===== config.mk =====
export PLATFORM = ihp-sg13g2
export DESIGN_NAME = if_stage
export DESIGN_NICKNAME = d
export VERILOG_FILES = /design/src/rtl/if_stage_pkg.sv /design/src/rtl/if_stage.sv
export SDC_FILE = /design/constraint.sdc
export NUM_CORES = 1
export LEC_CHECK = 0
export ABC_AREA = 0
export BUFFER_PORTS_ARGS = -buffer_cell sg13g2_buf_1
export CAP_MARGIN = 10
export CELL_PAD_IN_SITES_DETAIL_PLACEMENT = 2
export CELL_PAD_IN_SITES_GLOBAL_PLACEMENT = 2
export CORE_UTILIZATION = 34
export DETAILED_ROUTE_END_ITERATION = 10
export PLACE_DENSITY = 0.83
export SLEW_MARGIN = 20
export SYNTH_ARGS = -nofsm -noshare
export SYNTH_HDL_FRONTEND = slang
export SYNTH_SLANG_ARGS = --single-unit

===== constraint.sdc =====
create_clock -name clk -period 1.5 [get_ports clk]
set_clock_uncertainty 0.15 [all_clocks]
set_input_delay 0.3 -clock clk [delete_from_list [all_inputs] [get_ports clk]]
set_output_delay 0.3 -clock clk [all_outputs]
set_load 0.05 [all_outputs]

===== src/rtl/if_stage_pkg.sv =====
// ---------------------------------------------------------------------------
// if_stage_pkg
// Shared pipeline definitions for the instruction fetch stage:
//   - fetch controller state encoding (FETCH / BUFFERED / DISCARD)
//   - NOP_INST, the instruction word presented for a pipeline bubble
//   - DEFAULT_RESET_PC, the default first fetch address after reset
//   - word_align(), which clears the byte-offset bits of an address
// ---------------------------------------------------------------------------
package if_stage_pkg;

    // Request outstanding at PC.
    localparam logic [1:0] ST_FETCH    = 2'd0;
    // Response held in the skid buffer while ID is stalled; no request.
    localparam logic [1:0] ST_BUFFERED = 2'd1;
    // Wrong-path request still outstanding; its response is thrown away.
    localparam logic [1:0] ST_DISCARD  = 2'd2;

    localparam logic [31:0] NOP_INST         = 32'h0000_0000;
    localparam logic [31:0] DEFAULT_RESET_PC = 32'h0000_3000;

    // Instruction addresses are word aligned; the byte offset is dropped.
    function automatic logic [31:0] word_align(input logic [31:0] addr);
        return addr & ~32'd3;
    endfunction

endpackage


===== src/rtl/if_stage.sv =====
// ---------------------------------------------------------------------------
// if_stage
// Instruction fetch stage. Issues word requests to instruction memory,
// absorbs variable memory latency and ID-stage stalls with a one-entry skid
// buffer, and squashes wrong-path fetches when ID resolves a branch/jump.
//
// Ports
//   clk              sole clock, all state updates on the rising edge
//   rst              synchronous active-high reset
//   stall            hazard-unit hold; IF/ID outputs keep their values
//   redirect_valid   one-cycle pulse, branch/jump resolved in ID
//   redirect_target  new fetch address (byte offset ignored)
//   imem_req         instruction memory request
//   imem_addr        request address, stable until imem_ready
//   imem_ready       response accepted, imem_rdata valid this cycle
//   imem_rdata       fetched instruction word
//   PCAdd4           registered address of presented instruction plus 4
//   Inst             registered instruction, NOP_INST for a bubble
//   inst_valid       registered, 1 when Inst is a real fetched instruction
// ---------------------------------------------------------------------------
module if_stage
    import if_stage_pkg::*;
#(
    parameter logic [31:0] RESET_PC = DEFAULT_RESET_PC
) (
    input  logic        clk,
    input  logic        rst,
    input  logic        stall,
    input  logic        redirect_valid,
    input  logic [31:0] redirect_target,
    output logic        imem_req,
    output logic [31:0] imem_addr,
    input  logic        imem_ready,
    input  logic [31:0] imem_rdata,
    output logic [31:0] PCAdd4,
    output logic [31:0] Inst,
    output logic        inst_valid
);

    logic [1:0]  state;
    logic [31:0] pc;
    logic [31:0] pc_plus4;
    logic [31:0] stale_addr;
    logic [31:0] buf_inst;
    logic [31:0] buf_pcadd4;

    // Wraps modulo 2^32, so 32'hFFFF_FFFC is followed by 32'h0000_0000.
    assign pc_plus4 = pc + 32'd4;

    // The request is gated by rst so memory sees no request during reset,
    // which also abandons whatever was in flight. BUFFERED is the only state
    // without a request. While draining a wrong-path request the address must
    // stay at the stale value until memory accepts it; PC already holds the
    // redirect target by then.
    always_comb begin
        imem_req  = 1'b0;
        imem_addr = pc;
        if (!rst) begin
            imem_req = (state != ST_BUFFERED);
        end
        if (state == ST_DISCARD) begin
            imem_addr = stale_addr;
        end
    end

    // Fetch controller and IF/ID output registers. Priority is reset, then
    // redirect, then normal fetch/stall behaviour. Being in BUFFERED is what
    // marks the skid buffer as holding a valid entry, so leaving that state
    // on a redirect or reset is what invalidates the buffer.
    always_ff @(posedge clk) begin
        if (rst) begin
            state      <= ST_FETCH;
            pc         <= RESET_PC;
            stale_addr <= RESET_PC;
            buf_inst   <= NOP_INST;
            buf_pcadd4 <= 32'd0;
            Inst       <= NOP_INST;
            PCAdd4     <= 32'd0;
            inst_valid <= 1'b0;
        end else if (redirect_valid) begin
            pc         <= word_align(redirect_target);
            Inst       <= NOP_INST;
            inst_valid <= 1'b0;
            case (state)
                ST_FETCH: begin
                    // A completing response is simply dropped; an incomplete
                    // one has to be drained before fetching at the target.
                    if (imem_ready) begin
                        state <= ST_FETCH;
                    end else begin
                        state      <= ST_DISCARD;
                        stale_addr <= pc;
                    end
                end
                ST_DISCARD: begin
                    // Already draining: only PC moves to the newer target.
                    state <= imem_ready ? ST_FETCH : ST_DISCARD;
                end
                default: begin
                    state <= ST_FETCH;
                end
            endcase
        end else begin
            case (state)
                ST_FETCH: begin
                    if (imem_ready) begin
                        pc <= pc_plus4;
                        if (stall) begin
                            buf_inst   <= imem_rdata;
                            buf_pcadd4 <= pc_plus4;
                            state      <= ST_BUFFERED;
                        end else begin
                            Inst       <= imem_rdata;
                            PCAdd4     <= pc_plus4;
                            inst_valid <= 1'b1;
                        end
                    end else if (!stall) begin
                        Inst       <= NOP_INST;
                        inst_valid <= 1'b0;
                    end
                end
                ST_BUFFERED: begin
                    if (!stall) begin
                        Inst       <= buf_inst;
                        PCAdd4     <= buf_pcadd4;
                        inst_valid <= 1'b1;
                        state      <= ST_FETCH;
                    end
                end
                ST_DISCARD: begin
                    if (imem_ready) begin
                        state <= ST_FETCH;
                    end
                    if (!stall) begin
                        Inst       <= NOP_INST;
                        inst_valid <= 1'b0;
                    end
                end
                default: begin
                    state <= ST_FETCH;
                end
            endcase
        end
    end

endmodule


# ---- Yosys cells after proc, flatten, opt, wreduce, memory -nomap -nowiden
# Cells that the tools add are included.
# Widths: inputs -> output; s select.
dict set report op_classes {
  bitwise 2
  addsub 1
  mux 26
  reduce_logical 14
  eq_ne 11
}
# op count
set ops {}
lappend ops {{$mux 32} 11}
lappend ops {{$pmux 32 s3} 1}
lappend ops {{$pmux 32 s2} 1}
lappend ops {{$add 32x3->32 const B} 1}
lappend ops {{$ne 3x3->1 const B} 5}
lappend ops {{$mux 2} 7}
lappend ops {{$reduce_and 4->1} 2}
lappend ops {{$ne 2x2->1 const B} 3}
lappend ops {{$pmux 2 s3} 1}
lappend ops {{$reduce_and 3->1} 2}
lappend ops {{$reduce_bool 2->1} 3}
lappend ops {{$reduce_and 5->1} 1}
lappend ops {{$mux 1} 4}
lappend ops {{$reduce_and 2->1} 2}
lappend ops {{$reduce_or 2->1} 2}
lappend ops {{$pmux 1 s3} 1}
lappend ops {{$reduce_bool 3->1} 1}
lappend ops {{$eq 2x1->1 const B} 1}
lappend ops {{$eq 2x2->1 const B} 1}
lappend ops {{$logic_not 2->1} 1}
lappend ops {{$ne 2x1->1 const B} 1}
lappend ops {{$not 1->1} 2}
dict set report totals {
  word_cells 63
  regBits 195
  in_bits 69
}

# ---- Depth between registers and ports, before layout
dict set report depth {
  ltp_word 4
  depth_mapped 10
  depth_no_buf 5
}

# ---- Worst setup path before layout
# No wires, ideal clock.
dict set report synth_path {
  path_type {register to output}
  startpoint {reg state[1]}
  endpoint {out imem_addr[15]}
  required_ps 1050
  path_slack_ps -115
  arrival_ps 1165
  stages_incl_launch_ff 6
  cell_sequence {dfrbpq_1 > buf_2 > nor2b_1 > buf_1 > buf_1 > mux2_1}
}
dict set report synth_between {
  elab_chain_cells 2
}
# item line_no
set synth_rtl {}
lappend synth_rtl {{from (decl)} if_stage.sv:40} ;# logic [1:0] state;
lappend synth_rtl {{from (signal assigned)} if_stage.sv:97} ;# state <= imem_ready ? ST_FETCH : ST_DISCARD;
lappend synth_rtl {{$eq 2x2->1} if_stage.sv:61} ;# if (state == ST_DISCARD) begin
lappend synth_rtl {{$mux 32} if_stage.sv:61}
lappend synth_rtl {{to (decl)} if_stage.sv:32} ;# output logic [31:0] imem_addr,
# Every way passes these cells.

# ---- Final worst setup path
dict set report layout_path {
  startpoint {reg pc[23]}
  endpoint {reg pc[25]}
}
dict set report layout_between {
  elab_chain_cells 4
}
# item line_no
set layout_rtl {}
lappend layout_rtl {{from (decl)} if_stage.sv:41} ;# logic [31:0] pc;
lappend layout_rtl {{from (signal assigned)} if_stage.sv:81} ;# pc <= word_align(redirect_target);
lappend layout_rtl {{from (signal assigned)} if_stage.sv:107} ;# pc <= pc_plus4;
lappend layout_rtl {{$add 32x3->32} if_stage.sv:48} ;# assign pc_plus4 = pc + 32'd4;
lappend layout_rtl {{$mux 32} if_stage.sv:106} ;# if (imem_ready) begin
lappend layout_rtl {{$mux 32} if_stage.sv:104} ;# case (state)
lappend layout_rtl {{$mux 32} if_stage.sv:80} ;# end else if (redirect_valid) begin
# Every way passes these cells. The select of a mux whose other input is x is not followed.
# A chain may end at the register's enable or synchronous reset.

==> run summary <==
Summing all placed instances gives a cell area of 22630 sq um. Detailed placement finished with a half-perimeter wire length of 41.16 mm. The largest fanout of any net on the critical path came out at 6. The number of global-route vias before repair came out at 12030. The number of slew-limit violations in the final report is 0.

The area growth from synthesis to layout came out at 49.50%. The count of mapped cells out of synthesis is 1199. The share of synthesized area occupied by flip-flops and latches came out at 0.4971. The leakage power came out at 1808 nW. Dividing the final minimum period by the clock period gives 1.212. Setup repair after global routing could not meet its margin everywhere. The number of vias in the routed layout came out at 12570.

The number of antenna violations at the first check in global routing is 0. Pin placement for this block handled 167 I/O pins. The highest clock rate is 549.8 MHz. Routability-driven placement finished with a final weighted congestion of 0.5078. The transition at the pin with the smallest max-transition slack is 328.3 ps. The repair_antennas step left the layout with diodes totalling 0.

The insertion delay of the later-clocked pin in the worst-skew pair came out at 410 ps. The clock transition at the registers of the reported paths is 50 ps. The pre-antenna-repair detailed-routing pass consisted of 5 iterations.

The detailed router's first-iteration violation count is 922. By area the synthesized netlist is led by dfrbpq_1, nand2_1, a21oi_1. The first-pass GRT wire length came out at 100.9 mm.

Clock tree synthesis found a total of 187 sinks. The flow ran to the end, but the final reports show violations. The detail-routed via count per cell is 6.746. The maximum buffer depth of the clock tree came out at 3. Excluding fillers, the count of instances in the completed layout stands at 1864.

The flop and latch count out of synthesis is 187. The sum of routed wire length over all layers came out at 82.00 mm. The area of the core region came out at 53570 sq um. The relative max-transition margin came out at 0.8691. The number of maximum-capacitance constraint violations came out at 0. The count of antenna-violating nets left after detailed routing is 0. The unique cell type count in the Yosys netlist came out at 33. The hold-critical path depth is 3. The startpoint identified for the worst hold timing path is redirect_target[24]. The number of placed cells counting well taps is 1659. The setup path with the least slack is of type register to register. Summed over all layers, the global routing overflow is 0.

The total routing usage reported by global routing came out at 0.1240. In this run the worst setup path begins at pc[23]$_SDFFE_PP0P_. In the synthesized netlist the dominant register cell turns out to be dfrbpq_1. The CTS tree is built. The final-stage net count is 1930. STA classifies the critical path startpoint as a register. The number of warnings reported in the yosys synthesis log came out at 1. The master of the slowest instance on the critical path is dfrbpq_1. The final count of hold timing violations is 0. Among the stages of the critical path, the cell type that occurs most often is buf_2. The required time of the critical path is 1610 ps. On the worst path, the slowest cell contributes a delay of 310 ps. The initial core utilization is 0.3441.

The signal on the critical path passes through and2_1, nand4_1, buf_2, nor3_2, buf_2, buf_2, xnor2_1, a21oi_1. The floorplan has 61 rows. The worst setup path is captured at a register. The final reports fail on max-fanout violations, negative setup slack.

The smallest clock period supported by the final layout is computed as 1819 ps. The H-tree generated during clock tree synthesis spans 5 levels. The worst register-to-register path begins at pc[23]$_SDFFE_PP0P_. The fraction of post-synthesis cell area in the top cell type by area is 0.4971.

The worst register-to-register path ends at pc[25]$_SDFFE_PP0P_. The tap cell instance count came out at 0. The synthesized design spends more area on one cell type than any other, namely dfrbpq_1. The count of buffers inserted at the top-level ports is 160. The pin count of the biggest net entering global routing is 17. The number of max-fanout violations in the final report is 1.

The summed instance area of the synthesized netlist came out at 18430 sq um. The tree is rooted in a buf_8. The worst hold path terminates at pc[24]$_SDFFE_PP0P_.

The type of the most critical hold path is primary input to register. The number of cells on the worst reg-to-reg path is 8. Setup violations remaining at the end of the flow were counted as 153. The width of the chip is 267.8 um.

Once routing completed, OpenROAD measured the worst setup slack at -318.7 ps. Each instance of the synthesized netlist takes up on average 15.37 sq um. The worst reg-to-reg setup slack is -320 ps. The highest ir drop seen on vdd came out at 14.72 mV. After detailed routing, the average wire length per cell comes to 43.99 um. The overall die height is 267.8 um.

The arrival time at the worst endpoint is 1920 ps. The die covers 71730 sq um. The ratio of cells with drive above 1 in the final layout came out at 0.2285. In the routed design, unresolved DRC markers number 0.

Power spread over the standard cell area amounts to 503.7 nW/um^2. The number of buffers inserted during clock tree synthesis is 49. The post-route cell area came out at 27550 sq um.
==> area by class of cell <==
type	count	area, sq um
clock buffer	49	1504
clock inverter	5	27.22
fill	3327	26010
inverter	26	154.2
multi-input combinational	848	8651
sequential	187	9192
tie	191	1386
timing repair buffer	558	6639
==> per-stage QoR <==
stage	util	TNS, ps	power (mW)	setup WS [ps]	hold WS, ps
after CTS	0.4821	-5505	13.33	-202.0	2.207
after global placement	0.4223	-3158	8.301	-87.86	132.5
after global routing	0.5144	-35330	14.18	-387.7	-22.92
final	0.5144	-20930	13.88	-318.7	27.25
after floorplan	-	0	7.814	9.826	127.8
after detailed placement	0.4225	-6541	8.343	-133.7	134.9
==> worst max-delay path, delay by kind of cell, from the launching register on <==
family / cells / cell delay [ps]
flops: 1 / 310
buf+inv: 3 / 400
simple gates: 3 / 530
compound gates: 1 / 120
xor+xnor: 1 / 160
==> what timing repair did <==
action / 4_1_cts / 5_1_grt
resized for setup: 95 / 201
setup endpoints to repair: 109 / 204
hold buffers: 53 / 1
setup buffers: 40 / 69
pin swaps: 40 / 118
endpoints found under the hold margin: 53 / 1
==> where the power goes <==
| part | switching (mW) | internal, mW | total, mW |
|---|---|---|---|
| clock network | 1.93 | 3.19 | 5.12 |
| registers | 0.104 | 6.96 | 7.07 |
| logic | 1.03 | 0.660 | 1.69 |
| total | 3.06 | 10.8 | 13.9 |
==> cell families (layout without fill, tap and decap cells) <==
family	count (synthesis)	count (layout)	synth area share
AOI/OAI and AO/OA	278	278	0.1405
muxes	23	23	0.02264
DFF	187	187	0.4971
xor gates and xnor gates	36	36	0.02835
buffers and inverters	162	638	0.07285
other	2	191	0.0007876
and+or+nand+nor	511	511	0.2378
==> cells in the mapped netlist (10+ instances only) <==
cell	instances
nor2b_1	37
nor4_1	18
buf_1	107
o21ai_1	110
a21oi_1	133
nand4_1	23
buf_8	10
mux2_1	23
nand2_1	217
nand3_1	36
xnor2_1	28
dfrbpq_1	187
a22oi_1	33
and2_1	15
nor2_1	55
nor3_1	62
inv_1	26
and3_1	13
buf_2	16
==> routing by layer <==
| layer | up-vias | track usage | wire length, um |
|---|---|---|---|
| Metal5 | - | 0 | 39 |
| Metal2 | 6492 | 0.3381 | 42940 |
| Metal1 | 5364 | - | - |
| Metal3 | 708 | 0.1676 | 31280 |
| Metal4 | 10 | 0.01020 | 7748 |
==> registers in the layout, indices dropped and copies added (netlist names) <==
signal	cells
Inst	32
buf_inst	32
PCAdd4	30
buf_pcadd4	30
pc	30
stale_addr	30
state	2
inst_valid	1
==> cells in the final DEF, fill, tap and decap left out, types with 9 or more instances in the layout <==
cell type        n
nor2b_2          9
nand3_1         36
inv_1           24
dlygate4sd3_1   54
a21oi_2         21
buf_8          123
nor2_1          48
nor3_1          20
nor3_2          44
nor2b_1         28
nor4_2          18
xnor2_1         28
and3_1          11
nand2_2         15
o21ai_1        110
mux2_2          10
a21oi_1        112
dfrbpq_1       170
a22oi_1         33
and2_1          13
mux2_1          13
buf_16          22
dfrbpq_2        17
nand2_1        202
tiehi          187
buf_2           93
buf_4           32
buf_1          283
nand4_1         23
==> worst max-delay path by stage <==
stage / slack (ps) / cells past startpoint / end
2_1_floorplan: 10 / 7 / pc[22]$_SDFFE_PP0P_
3_3_place_gp: -90 / 7 / Inst[25]$_SDFFE_PP0P_
3_5_place_dp: -130 / 9 / buf_pcadd4[15]$_SDFFE_PP0P_
4_1_cts: -200 / 7 / imem_addr[30]
5_1_grt: -390 / 9 / buf_pcadd4[28]$_SDFFE_PP0P_
6_report: -320 / 8 / pc[25]$_SDFFE_PP0P_
Note: power is estimated with default switching activity, not from simulation.
